`config.mk`:
```
export PLATFORM = asap7
export DESIGN_NAME = mem_port_arbiter_flat
export DESIGN_NICKNAME = d
export VERILOG_FILES = /design/src/rtl/mem_port_arbiter_if.sv /design/src/rtl/mem_port_arbiter.sv /design/src/flat_wrapper.sv
export SDC_FILE = /design/constraint.sdc
export NUM_CORES = 1
export LEC_CHECK = 0
export BUFFER_PORTS_ARGS = -buffer_cell BUFx2_ASAP7_75t_R
export CORE_AREA = 1.5 1.5 21.4 21.6
export CORNER = BC
export DETAILED_ROUTE_END_ITERATION = 16
export DIE_AREA = 0 0 22.9 23.1
export HOLD_SLACK_MARGIN = 10.0
export PLACE_DENSITY = 0.67
export SETUP_SLACK_MARGIN = 20.0
export SKIP_LAST_GASP = 1
export SYNTH_ARGS = -nofsm -noshare
export SYNTH_HDL_FRONTEND = slang
export SYNTH_SLANG_ARGS = --single-unit
export TNS_END_PERCENT = 100
```
`constraint.sdc`:
```
# times in ps, capacitances in fF
create_clock -name clk -period 300 [get_ports clk]
set_clock_uncertainty 15 [all_clocks]
set_input_delay 0 -clock clk [delete_from_list [all_inputs] [get_ports clk]]
set_output_delay 0 -clock clk [all_outputs]
set_load 1 [all_outputs]
```
`src/rtl/mem_port_arbiter_if.sv`:
```
// Fetch/LSU request side and bridge-facing memory side of the shared port.
// master: requesters plus bridge; slave: the arbiter.
interface mem_port_arbiter_if #(
  parameter int ADDR_WIDTH = 64,
  parameter int DATA_WIDTH = 64
);
  localparam int MW = DATA_WIDTH / 8;

  logic                  i_ren;
  logic [ADDR_WIDTH-1:0] i_raddr;
  logic                  i_rvalid;
  logic [DATA_WIDTH-1:0] i_rdata;

  logic                  d_ren;
  logic [ADDR_WIDTH-1:0] d_raddr;
  logic                  d_wen;
  logic [ADDR_WIDTH-1:0] d_waddr;
  logic [DATA_WIDTH-1:0] d_wdata;
  logic [MW-1:0]         d_wmask;
  logic                  d_rvalid;
  logic [DATA_WIDTH-1:0] d_rdata;
  logic                  d_wvalid;

  logic                  m_ren;
  logic [ADDR_WIDTH-1:0] m_raddr;
  logic                  m_wen;
  logic [ADDR_WIDTH-1:0] m_waddr;
  logic [DATA_WIDTH-1:0] m_wdata;
  logic [MW-1:0]         m_wmask;
  logic                  m_rvalid;
  logic [DATA_WIDTH-1:0] m_rdata;
  logic                  m_wvalid;

  modport master (
    output i_ren, i_raddr,
    output d_ren, d_raddr,
    output d_wen, d_waddr, d_wdata, d_wmask,
    output m_rvalid, m_rdata, m_wvalid,
    input  i_rvalid, i_rdata,
    input  d_rvalid, d_rdata, d_wvalid,
    input  m_ren, m_raddr,
    input  m_wen, m_waddr, m_wdata, m_wmask
  );

  modport slave (
    input  i_ren, i_raddr,
    input  d_ren, d_raddr,
    input  d_wen, d_waddr, d_wdata, d_wmask,
    input  m_rvalid, m_rdata, m_wvalid,
    output i_rvalid, i_rdata,
    output d_rvalid, d_rdata, d_wvalid,
    output m_ren, m_raddr,
    output m_wen, m_waddr, m_wdata, m_wmask
  );
endinterface

```
`src/rtl/mem_port_arbiter.sv`:
```
// Shares the bridge's single read/write port between fetch and LSU.
// One transaction in flight; writes beat reads, reads round-robin.
module mem_port_arbiter #(
  parameter int ADDR_WIDTH = 64,
  parameter int DATA_WIDTH = 64
) (
  input  logic               clk,
  input  logic               rstn,
  mem_port_arbiter_if.slave  bus,
  output logic               busy,
  output logic [1:0]         owner
);
  localparam int MW = DATA_WIDTH / 8;

  localparam logic [1:0] IDLE   = 2'd0;
  localparam logic [1:0] ISSUE  = 2'd1;
  localparam logic [1:0] WAIT_R = 2'd2;
  localparam logic [1:0] WAIT_W = 2'd3;

  localparam logic [1:0] OWN_NONE = 2'b00;
  localparam logic [1:0] OWN_I    = 2'b01;
  localparam logic [1:0] OWN_DR   = 2'b10;
  localparam logic [1:0] OWN_DW   = 2'b11;

  logic [1:0]            state;
  logic [1:0]            own_q;
  logic                  last_d;
  logic                  ren_q;
  logic                  wen_q;
  logic [ADDR_WIDTH-1:0] raddr_q;
  logic [ADDR_WIDTH-1:0] waddr_q;
  logic [DATA_WIDTH-1:0] wdata_q;
  logic [MW-1:0]         wmask_q;

  logic       wr_req;
  logic       rd_i;
  logic       rd_d;
  logic [1:0] gnt;

  // last_d set means data was granted last, so fetch wins a read tie
  assign wr_req = bus.d_wen;
  assign rd_i   = !wr_req && bus.i_ren &&
                  (!bus.d_ren || last_d);
  assign rd_d   = !wr_req && bus.d_ren && !rd_i;

  always_comb begin
    gnt = OWN_NONE;
    unique case (1'b1)
      wr_req:  gnt = OWN_DW;
      rd_i:    gnt = OWN_I;
      rd_d:    gnt = OWN_DR;
      default: gnt = OWN_NONE;
    endcase
  end

  always_ff @(posedge clk or negedge rstn) begin
    if (!rstn) begin
      state   <= IDLE;
      own_q   <= OWN_NONE;
      last_d  <= 1'b1;
      ren_q   <= 1'b0;
      wen_q   <= 1'b0;
      raddr_q <= '0;
      waddr_q <= '0;
      wdata_q <= '0;
      wmask_q <= '0;
    end else begin
      ren_q <= 1'b0;
      wen_q <= 1'b0;
      unique case (state)
        IDLE: begin
          if (gnt != OWN_NONE) begin
            own_q  <= gnt;
            last_d <= (gnt != OWN_I);
            state  <= ISSUE;
            if (gnt == OWN_DW) begin
              wen_q   <= 1'b1;
              waddr_q <= bus.d_waddr;
              wdata_q <= bus.d_wdata;
              wmask_q <= bus.d_wmask;
            end else begin
              ren_q   <= 1'b1;
              raddr_q <= (gnt == OWN_I) ?
                         bus.i_raddr : bus.d_raddr;
            end
          end
        end
        ISSUE: begin
          state <= (own_q == OWN_DW) ? WAIT_W : WAIT_R;
        end
        WAIT_R: begin
          if (bus.m_rvalid) begin
            state <= IDLE;
            own_q <= OWN_NONE;
          end
        end
        WAIT_W: begin
          if (bus.m_wvalid) begin
            state <= IDLE;
            own_q <= OWN_NONE;
          end
        end
        default: begin
          state <= IDLE;
          own_q <= OWN_NONE;
        end
      endcase
    end
  end

  assign bus.m_ren   = ren_q;
  assign bus.m_wen   = wen_q;
  assign bus.m_raddr = raddr_q;
  assign bus.m_waddr = waddr_q;
  assign bus.m_wdata = wdata_q;
  assign bus.m_wmask = wmask_q;

  assign bus.i_rvalid = (state == WAIT_R) &&
                        (own_q == OWN_I) && bus.m_rvalid;
  assign bus.d_rvalid = (state == WAIT_R) &&
                        (own_q == OWN_DR) && bus.m_rvalid;
  assign bus.d_wvalid = (state == WAIT_W) && bus.m_wvalid;
  assign bus.i_rdata  = bus.m_rdata;
  assign bus.d_rdata  = bus.m_rdata;

  assign busy  = (state != IDLE);
  assign owner = own_q;
endmodule
```
`src/flat_wrapper.sv`:
```
// flat-port wrapper written by rule: the top's interface ports become plain ports
module mem_port_arbiter_flat 
#(
  parameter int ADDR_WIDTH = 64,
  parameter int DATA_WIDTH = 64
)
  (clk, rstn, busy, owner, bus_i_ren, bus_i_raddr, bus_d_ren, bus_d_raddr, bus_d_wen, bus_d_waddr, bus_d_wdata, bus_d_wmask, bus_m_rvalid, bus_m_rdata, bus_m_wvalid, bus_i_rvalid, bus_i_rdata, bus_d_rvalid, bus_d_rdata, bus_d_wvalid, bus_m_ren, bus_m_raddr, bus_m_wen, bus_m_waddr, bus_m_wdata, bus_m_wmask);
  mem_port_arbiter_if #(.ADDR_WIDTH(ADDR_WIDTH), .DATA_WIDTH(DATA_WIDTH)) bus_i ();
  input  logic clk;
  input  logic rstn;
  output logic busy;
  output logic [1:0] owner;
  input wire logic [$bits(bus_i.i_ren)-1:0] bus_i_ren;
  input wire logic [$bits(bus_i.i_raddr)-1:0] bus_i_raddr;
  input wire logic [$bits(bus_i.d_ren)-1:0] bus_d_ren;
  input wire logic [$bits(bus_i.d_raddr)-1:0] bus_d_raddr;
  input wire logic [$bits(bus_i.d_wen)-1:0] bus_d_wen;
  input wire logic [$bits(bus_i.d_waddr)-1:0] bus_d_waddr;
  input wire logic [$bits(bus_i.d_wdata)-1:0] bus_d_wdata;
  input wire logic [$bits(bus_i.d_wmask)-1:0] bus_d_wmask;
  input wire logic [$bits(bus_i.m_rvalid)-1:0] bus_m_rvalid;
  input wire logic [$bits(bus_i.m_rdata)-1:0] bus_m_rdata;
  input wire logic [$bits(bus_i.m_wvalid)-1:0] bus_m_wvalid;
  output wire logic [$bits(bus_i.i_rvalid)-1:0] bus_i_rvalid;
  output wire logic [$bits(bus_i.i_rdata)-1:0] bus_i_rdata;
  output wire logic [$bits(bus_i.d_rvalid)-1:0] bus_d_rvalid;
  output wire logic [$bits(bus_i.d_rdata)-1:0] bus_d_rdata;
  output wire logic [$bits(bus_i.d_wvalid)-1:0] bus_d_wvalid;
  output wire logic [$bits(bus_i.m_ren)-1:0] bus_m_ren;
  output wire logic [$bits(bus_i.m_raddr)-1:0] bus_m_raddr;
  output wire logic [$bits(bus_i.m_wen)-1:0] bus_m_wen;
  output wire logic [$bits(bus_i.m_waddr)-1:0] bus_m_waddr;
  output wire logic [$bits(bus_i.m_wdata)-1:0] bus_m_wdata;
  output wire logic [$bits(bus_i.m_wmask)-1:0] bus_m_wmask;
  assign bus_i.i_ren = bus_i_ren;
  assign bus_i.i_raddr = bus_i_raddr;
  assign bus_i.d_ren = bus_d_ren;
  assign bus_i.d_raddr = bus_d_raddr;
  assign bus_i.d_wen = bus_d_wen;
  assign bus_i.d_waddr = bus_d_waddr;
  assign bus_i.d_wdata = bus_d_wdata;
  assign bus_i.d_wmask = bus_d_wmask;
  assign bus_i.m_rvalid = bus_m_rvalid;
  assign bus_i.m_rdata = bus_m_rdata;
  assign bus_i.m_wvalid = bus_m_wvalid;
  assign bus_i_rvalid = bus_i.i_rvalid;
  assign bus_i_rdata = bus_i.i_rdata;
  assign bus_d_rvalid = bus_i.d_rvalid;
  assign bus_d_rdata = bus_i.d_rdata;
  assign bus_d_wvalid = bus_i.d_wvalid;
  assign bus_m_ren = bus_i.m_ren;
  assign bus_m_raddr = bus_i.m_raddr;
  assign bus_m_wen = bus_i.m_wen;
  assign bus_m_waddr = bus_i.m_waddr;
  assign bus_m_wdata = bus_i.m_wdata;
  assign bus_m_wmask = bus_i.m_wmask;
  mem_port_arbiter #(.ADDR_WIDTH(ADDR_WIDTH), .DATA_WIDTH(DATA_WIDTH)) u_core (.clk(clk), .rstn(rstn), .bus(bus_i), .busy(busy), .owner(owner));
endmodule
```
==> results.json, run 1 <==
{
  "status": "finished, violations left",
  "violations": "hold timing",
  "timing.reg2reg.setup_slack_ps": 23,
  "port_buffers": 478,
  "start_kind": "flip-flop",
  "io_pins": 671,
  "cp.required_ps": 355,
  "maxCapViolCount": 0,
  "hold_violations": 283,
  "h-tree-depth": 1,
  "p_clk_share_pct": 15.3,
  "gp_congestion": 0.603,
  "wire_per_inst_um": 2.26,
  "p_switching_mw": 1.83,
  "m2_usage_pct": 21.3,
  "grt_overflow": 0,
  "syn_area_per_cell_um2": 0.140,
  "cts_sinks": 207,
  "tightest_slew_ps": 168,
  "clk_pin_slew_ps": 12,
  "dpl.cell_count": 1761,
  "cts_tree": "done",
  "dr.pass1.iters": 4,
  "ys_seq_elements": 207,
  "grt_util_m3_pct": 19.2,
  "yosysWarnings": 1,
  "detail-route-antenna-nets": 0,
  "hp-class": "in -> reg",
  "tns_ps": 0,
  "drive_gt1_share_pct": 69.6,
  "critPathKind": "reg -> reg",
  "std_cell_rows": 74,
  "rsz0062_at_grt": "false",
  "p_total_mw": 5.66,
  "p_comb_share_pct": 51.1,
  "drt-m2-wl_mm": 1.65,
  "yosysTopAreaCell": "DFFASRHQNx1",
  "grt_pass1_vias": 12600,
  "post-route-period-util_pct": 92.3,
  "fmax_mhz": 3610,
  "synthTopCellsByArea": "DFFASRHQNx1, AND2x2, BUFx2",
  "cp.arrival_ps": 332,
  "critPathCaptureType": "flip-flop",
  "syn_inst": 1101,
  "num_vias": 16000,
  "grt_max_degree": 69,
  "cts_resized": 0,
  "diodes": 0,
  "cts_buffers": 26,
  "cp_max_fo": 62,
  "fin_nets": 2772,
  "m4WireLength_um": 978,
  "fin_cells": 2596,
  "drt-total-wl_mm": 5.86,
  "ir_drop_v": 0.00618,
  "insertion_delay_ps": 74,
  "timing.hold.ws_ps": -61.4,
  "cts_root_buf": "BUFx4",
  "cts_buffer_depth": 3,
  "ys_types": 28,
  "m3_length_mm": 2.73,
  "seq_power_share_pct": 33.6,
  "drv_slew": 0,
  "use_m4_pct": 6.15,
  "fin_area_um2": 251,
  "intPower_mw": 3.83,
  "initial_core_util_pct": 38.8,
  "slew_headroom_pct": 47.4,
  "fp.dieH_um": 23.1,
  "synth_top_area_share_pct": 51.0,
  "fillers": 1559,
  "fp.dieW_um": 22.9,
  "yosysSeqAreaShare_pct": 51.0,
  "core-area_um2": 397,
  "grt.busiest_layer": "M2",
  "swShare_pct": 32.4,
  "vias_per_cell": 6.16,
  "setup_viol": 0,
  "grt_use_total_pct": 10.4,
  "area_delta_synth_final_pct": 63.2,
  "period_needed_ps": 277,
  "hpwlAfterDp_mm": 3.42,
  "grt_first_pass_wirelength_mm": 7.10,
  "p_leak_nw": 127,
  "powerDensity_nw_per_um2": 22500,
  "first_iter_violations": 377,
  "placedInstanceArea_um2": 187,
  "dieArea_um2": 529,
  "syn_area_um2": 154,
  "drc": 0
}
==> state kept, by name (all words and copies together) (netlist names) <==
name,flops
u_core.bus.m_raddr,64
u_core.state,2
u_core.owner,2
u_core.bus.m_wmask,8
u_core.bus.m_wen,1
u_core.bus.m_ren,1
u_core.last_d,1
u_core.bus.m_wdata,64
u_core.bus.m_waddr,64
==> timing repair <==
| action | in CTS | in global routing |
|---|---|---|
| hold buffers | 361 | 435 |
| endpoints found under the hold margin | 542 | 335 |
| setup buffers | 0 | 0 |
| setup endpoints to repair | 0 | 0 |
==> power groups by stage <==
stage | combinational, mW | clock, mW | sequential [mW]
floorplan | 1.79 | 0 | 1.88
global placement | 2.43 | 0 | 1.90
detailed placement | 2.45 | 0 | 1.91
CTS | 2.63 | 0.866 | 1.89
global route | 3.01 | 0.907 | 1.92
finish | 2.90 | 0.866 | 1.90
==> routing by layer <==
layer,part of all wire (%),vias to the layer above
M1,-,5730
M2,28,8054
M3,47,1671
M4,17,418
M5,7.1,119
M6,1.4,2
M7,0,-
==> Yosys cell counts <==
| master | n |
|---|---|
| NOR2x1 | 2 |
| BUFx12f | 11 |
| AO21x2 | 99 |
| INVx1 | 212 |
| AND2x2 | 189 |
| AO21x1 | 102 |
| AOI21x1 | 1 |
| INVx5 | 1 |
| NAND3x1 | 1 |
| OR3x1 | 3 |
| TIEHIx1 | 1 |
| OA21x2 | 6 |
| BUFx2 | 157 |
| OA211x2 | 1 |
| OR4x2 | 2 |
| AO32x1 | 1 |
| OR2x2 | 2 |
| AND2x4 | 9 |
| OA22x2 | 64 |
| BUFx6f | 4 |
| NAND2x1 | 3 |
| OR2x6 | 1 |
| BUFx3 | 2 |
| AO31x2 | 1 |
| BUFx4f | 14 |
| AND3x1 | 4 |
| DFFASRHQNx1 | 207 |
| NAND2x2 | 1 |
==> cell usage in the layout, fill, tap and decap left out <==
cell,count
BUFx6f,8
AO31x2,1
AND2x2,189
OA211x2,1
BUFx8,29
OR4x2,2
BUFx4,4
OA21x2,6
NAND2x1,3
AOI21x1,1
DFFASRHQNx1,207
OR2x2,2
AO21x1,102
BUFx2,1279
OR3x1,3
NAND2x2,1
INVx5,2
AO32x1,1
BUFx3,8
TIEHIx1,207
NOR2x1,2
AND3x1,4
OR2x6,1
INVx1,212
NAND3x1,1
AO21x2,99
AND2x4,9
OA22x2,64
==> cell type report <==
class	instances	area [um2]	area share [%]
clock buffer	38	5.82	2.32
multi-input combinational	492	49.3	19.6
tie	207	9.05	3.60
tap	148	4.32	1.72
inverter	213	9.37	3.73
clock inverter	1	0.102	0.0406
sequential	207	78.5	31.2
timing repair buffer	1290	94.8	37.7
==> critical path, stage by stage, from the launching register on <==
cell and delay, ps:
DFFASRHQNx1 63, NAND2x2 27, OR2x6 30, INVx5 29, BUFx6f 34, AND2x2 21, BUFx2 13, AO21x2 18
==> final timing paths <==
| check | startpoint | to | cells after the start |
|---|---|---|---|
| max | u_core.state[1]$_DFFE_PN0P_ | u_core.bus.m_waddr[25]$_DFFE_PN0P_ | 7 |
| min | bus_d_raddr[54] | u_core.bus.m_raddr[54]$_DFFE_PN0P_ | 3 |
| max reg2reg | u_core.state[1]$_DFFE_PN0P_ | u_core.bus.m_waddr[25]$_DFFE_PN0P_ | 7 |
| min reg2reg | u_core.bus.m_wdata[15]$_DFFE_PN0P_ | u_core.bus.m_wdata[15]$_DFFE_PN0P_ | 2 |
| max in group asynchronous | rstn | u_core.bus.m_waddr[59]$_DFFE_PN0P_ | 11 |
| min in group asynchronous | rstn | u_core.last_d$_DFFE_PN1P_ | 10 |
==> metrics by stage <==
stage | hold slack [ps] | util, % | setup slack (ps)
after floorplan | -40.8 | - | 112
after global placement | -15.0 | 47.2 | 50.9
after detailed placement | -15.0 | 47.2 | 44.2
after CTS | -66.1 | 55.3 | 43.9
after global routing | -67.7 | 63.3 | 16.1
final | -61.4 | 63.3 | 23.1
==> cells by family after synthesis <==
kind of cell	synth area share (%)
DFF	51.0
and+or+nand+nor	12.9
AOI/OAI and AO/OA	19.2
buffers and inverters	17.0
other	0.0284
Note: power is estimated with default switching activity, not from simulation.
==> run 2, diff against run 1 <==
PLACE_DENSITY = default   (was 0.67)
PLACE_DENSITY_LB_ADDON = 0.12   (was default)
==> run 2 against run 1 <==
Critical path depth rose by 3. Global-route usage rose by 0.11 points. Non-clock buffer count rose by 3. Worst setup slack improved by 5.6 ps. The flow still finishes with violations (hold timing). Critical path type unchanged. Critical endpoint is now u_core.bus.m_raddr[61]$_DFFE_PN0P_.
==> results.json, run 2 (synthesized netlist as in run 1, its figures left out) <==
{
  "fp.dieW_um": 22.9,
  "grt_use_total_pct": 10.5,
  "m3_length_mm": 2.45,
  "cts_buffers": 25,
  "hold_violations": 270,
  "maxCapViolCount": 0,
  "timing.reg2reg.setup_slack_ps": 29,
  "diodes": 0,
  "clk_pin_slew_ps": 13,
  "initial_core_util_pct": 38.8,
  "rsz0062_at_grt": "false",
  "grt_max_degree": 79,
  "num_vias": 15500,
  "wire_per_inst_um": 2.13,
  "cts_sinks": 207,
  "critPathKind": "reg -> reg",
  "final_cell_mix": "BUFx2, INVx1, DFFASRHQNx1, TIEHIx1, AND2x2",
  "timing.hold.ws_ps": -60.6,
  "cp.arrival_ps": 317,
  "drt-total-wl_mm": 5.53,
  "std_cell_rows": 74,
  "p_total_mw": 5.75,
  "ir_drop_v": 0.00720,
  "drive_gt1_share_pct": 69.7,
  "drv_slew": 0,
  "post-route-period-util_pct": 90.5,
  "insertion_delay_ps": 74,
  "cts_buffer_depth": 3,
  "drt-m2-wl_mm": 1.72,
  "cts_tree": "done",
  "dr.pass1.iters": 4,
  "post-cts-setup-buffers": 0,
  "grt_pass1_vias": 12600,
  "grt_first_pass_wirelength_mm": 7.11,
  "hp-class": "in -> reg",
  "hpwlAfterDp_mm": 3.51,
  "dieArea_um2": 529,
  "detail-route-antenna-nets": 0,
  "gp_congestion": 0.571,
  "io_pins": 671,
  "grt_overflow": 0,
  "start_kind": "flip-flop",
  "cp_max_fo": 64,
  "m4WireLength_um": 864,
  "violations": "hold timing",
  "port_buffers": 478,
  "drc": 0,
  "powerDensity_nw_per_um2": 22800,
  "routed.top_layer": "M7",
  "dpl.cell_count": 1761,
  "period_needed_ps": 271,
  "vias_per_cell": 5.94,
  "cts_root_buf": "BUFx4",
  "first_iter_violations": 374,
  "core-area_um2": 397,
  "critPathCaptureType": "flip-flop",
  "fin_nets": 2774,
  "h-tree-depth": 1,
  "slew_headroom_pct": 3.46,
  "setup_viol": 0,
  "p_leak_nw": 128,
  "status": "finished, violations left",
  "area_delta_synth_final_pct": 63.9,
  "fmax_mhz": 3690,
  "tightest_slew_ps": 309,
  "tns_ps": 0,
  "fin_cells": 2602,
  "fp.dieH_um": 23.1,
  "final_common_cell": "BUFx2",
  "cp.required_ps": 346
}
run 2: what timing repair did:
action	4_1_cts	5_1_grt
hold buffers	362	437
endpoints found under the setup margin	0	0
endpoints found under the hold margin	515	335
run 2: metal layers:
layer / global-route usage [%] / vias up
M7: 0 / -
M6: 1.25 / 2
M5: 4.94 / 79
M4: 7.07 / 463
M3: 18.3 / 1223
M2: 21.4 / 7953
M1: - / 5738
run 2: through the flow:
stage	setup slack, ps	cell area [um2]	util [%]
floorplan	112	163	-
global placement	49.2	187	47.2
detailed placement	47.1	187	47.2
CTS	43.2	220	55.5
global route	21.5	252	63.6
finish	28.6	252	63.6
run 2: cell type report:
class / instances / area [um2]
sequential: 207 / 78.5
fill: 1947 / 145
tap: 148 / 4.32
clock inverter: 3 / 0.219
clock buffer: 39 / 6.53
timing repair buffer: 1293 / 95.0
multi-input combinational: 492 / 49.3
tie: 207 / 9.05
inverter: 213 / 9.37
run 2: final timing paths:
kind | startpoint | endpoint | cells after the start
worst max register to register | u_core.last_d$_DFFE_PN1P_ | u_core.bus.m_raddr[61]$_DFFE_PN0P_ | 10
worst min-delay path | bus_d_raddr[32] | u_core.bus.m_raddr[32]$_DFFE_PN0P_ | 3
worst min register to register | u_core.bus.m_waddr[56]$_DFFE_PN0P_ | u_core.bus.m_waddr[56]$_DFFE_PN0P_ | 2
max in group asynchronous | rstn | u_core.last_d$_DFFE_PN1P_ | 9
min in group asynchronous | rstn | u_core.bus.m_raddr[11]$_DFFE_PN0P_ | 8
worst max-delay path | u_core.last_d$_DFFE_PN1P_ | u_core.bus.m_raddr[61]$_DFFE_PN0P_ | 10
run 2: critical path: stages, from the launching register on:
cell	delay (ps)
DFFASRHQNx1	51
NAND2x1	19
AND3x1	19
BUFx3	32
OA22x2	28
BUFx2	13
BUFx2	12
BUFx2	12
AO21x1	13
BUFx2	13
BUFx2	12
run 2: where the power goes:
| part | internal, mW | switching [mW] | leakage [nW] |
|---|---|---|---|
| registers | 1.73 | 0.163 | 23.5 |
| logic | 1.66 | 1.25 | 98.3 |
| clock network | 0.566 | 0.384 | 5.83 |
==> run 3, diff against run 2 <==
SETUP_SLACK_MARGIN = 50.0   (was 20.0)
==> run 3 against run 2 <==
The flow still finishes with violations (hold timing). Clock-buffer cell count unchanged. Sequential share of layout area hardly changed. Wire length is 0.42% higher. Critical path type unchanged. Cell count barely moved.
==> results.json, run 3 (synthesized netlist as in run 1, its figures left out) <==
{
  "status": "finished, violations left",
  "violations": "hold timing",
  "grt_overflow": 0,
  "cp.required_ps": 341,
  "fp.dieH_um": 23.1,
  "cts_root_buf": "BUFx4",
  "fmax_mhz": 3960,
  "hp-class": "in -> reg",
  "cp_max_fo": 78,
  "cts_buffer_depth": 3,
  "num_vias": 15400,
  "insertion_delay_ps": 75,
  "clk_pin_slew_ps": 12,
  "grt_max_degree": 79,
  "crit_path_max_incr_delay_ps": 49,
  "crit_buf_inv": 1,
  "gp_congestion": 0.571,
  "hpwlAfterDp_mm": 3.51,
  "diodes": 0,
  "period_needed_ps": 252,
  "critPathCaptureType": "flip-flop",
  "cp_cell_sequence": "NAND2x2 -> OR2x6 -> BUFx6f -> AO21x2",
  "final_common_cell": "BUFx2",
  "dr.pass1.iters": 4,
  "detail-route-antenna-nets": 0,
  "drv_slew": 0,
  "cp.arrival_ps": 293,
  "drive_gt1_share_pct": 69.7,
  "drt-total-wl_mm": 5.55,
  "rsz0062_at_grt": "false",
  "ir_drop_v": 0.00759,
  "cts_buffers": 25,
  "io_pins": 671,
  "tns_ps": 0,
  "vias_per_cell": 5.92,
  "cp_slowest_cell": "DFFASRHQNx1",
  "tightest_slew_ps": 282,
  "first_iter_violations": 348,
  "critPathKind": "reg -> reg",
  "drc": 0,
  "wire_per_inst_um": 2.13,
  "core-area_um2": 397,
  "port_buffers": 478,
  "grt_first_pass_wirelength_mm": 7.11,
  "fp.dieW_um": 22.9,
  "powerDensity_nw_per_um2": 22600,
  "timing.hold.ws_ps": -60.2,
  "grt_use_total_pct": 10.5,
  "initial_core_util_pct": 38.8,
  "h-tree-depth": 1,
  "final_cell_mix": "BUFx2, INVx1, DFFASRHQNx1, TIEHIx1, AND2x2",
  "dieArea_um2": 529,
  "area_delta_synth_final_pct": 64.1,
  "hold_violations": 274,
  "cts_tree": "done",
  "grt_pass1_vias": 12600,
  "post-route-period-util_pct": 84.1,
  "maxCapViolCount": 0,
  "p_leak_nw": 128,
  "slew_headroom_pct": 12.0,
  "cp_top_family": "flip-flops",
  "setup_viol": 0,
  "cts_sinks": 207,
  "fin_nets": 2775,
  "std_cell_rows": 74,
  "start_kind": "flip-flop"
}
==> run 3: routing by layer <==
metal	global-route usage (%)	wire, um	up-vias
M7	0	3	-
M6	1.25	59	2
M5	4.89	453	82
M4	6.97	863	464
M3	18.4	2440	1235
M2	21.4	1730	7887
M1	-	-	5740
==> run 3: worst reg2reg max path: cells and delay by family, from the launching register on <==
kind	cells	stage delay, ps
and+or+nand+nor	2	49
buffers and inverters	1	28
AOI/OAI and AO/OA	1	93
DFF	1	49
==> run 3: worst paths after layout <==
| check | start | endpoint | slack, ps | cells past startpoint |
|---|---|---|---|---|
| setup / recovery | u_core.state[1]$_DFFE_PN0P_ | u_core.bus.m_wdata[23]$_DFFE_PN0P_ | 48 | 4 |
| hold reg to reg | u_core.bus.m_waddr[58]$_DFFE_PN0P_ | u_core.bus.m_waddr[58]$_DFFE_PN0P_ | 33 | 2 |
| setup reg to reg | u_core.state[1]$_DFFE_PN0P_ | u_core.bus.m_wdata[23]$_DFFE_PN0P_ | 48 | 4 |
| hold / removal | bus_d_raddr[32] | u_core.bus.m_raddr[32]$_DFFE_PN0P_ | -60 | 3 |
| min in group asynchronous | rstn | u_core.bus.m_raddr[63]$_DFFE_PN0P_ | 24 | 8 |
| max in group asynchronous | rstn | u_core.last_d$_DFFE_PN1P_ | 104 | 9 |
==> run 3: what timing repair did <==
action                                 in CTS  in global routing
hold buffers                              362                436
setup endpoints to repair                  48                 23
endpoints found under the hold margin     515                335
setup buffers                               2                  0
==> run 3: stage by stage <==
| step | power, mW | cell area, um2 | std cells | setup WS (ps) | util, % |
|---|---|---|---|---|---|
| after floorplan | 3.67 | 163 | 1307 | 112 | - |
| after global placement | 4.35 | 187 | 1761 | 49.2 | 47.2 |
| after detailed placement | 4.36 | 187 | 1761 | 47.1 | 47.2 |
| after CTS | 5.53 | 221 | 2167 | 68.0 | 55.6 |
| after global routing | 5.92 | 253 | 2603 | 42.8 | 63.6 |
| final | 5.71 | 253 | 2603 | 47.7 | 63.6 |
==> run 3: power breakdown <==
part           switching [mW]  leakage (nW)  total (mW)  internal (mW)
Sequential              0.157          23.5        1.88           1.72
Clock                   0.381          5.83       0.947          0.566
Combinational            1.26          98.9        2.89           1.63
Total                    1.80           128        5.71           3.92
==> run 3: cell type report <==
type,instances,area [um2]
Sequential cell,207,78.5
Clock buffer,39,6.53
Timing Repair Buffer,1294,95.2
Clock inverter,3,0.219
Multi-Input combinational cell,492,49.3
Inverter,213,9.59
Tap cell,148,4.32
Fill cell,1946,144
Tie cell,207,9.05
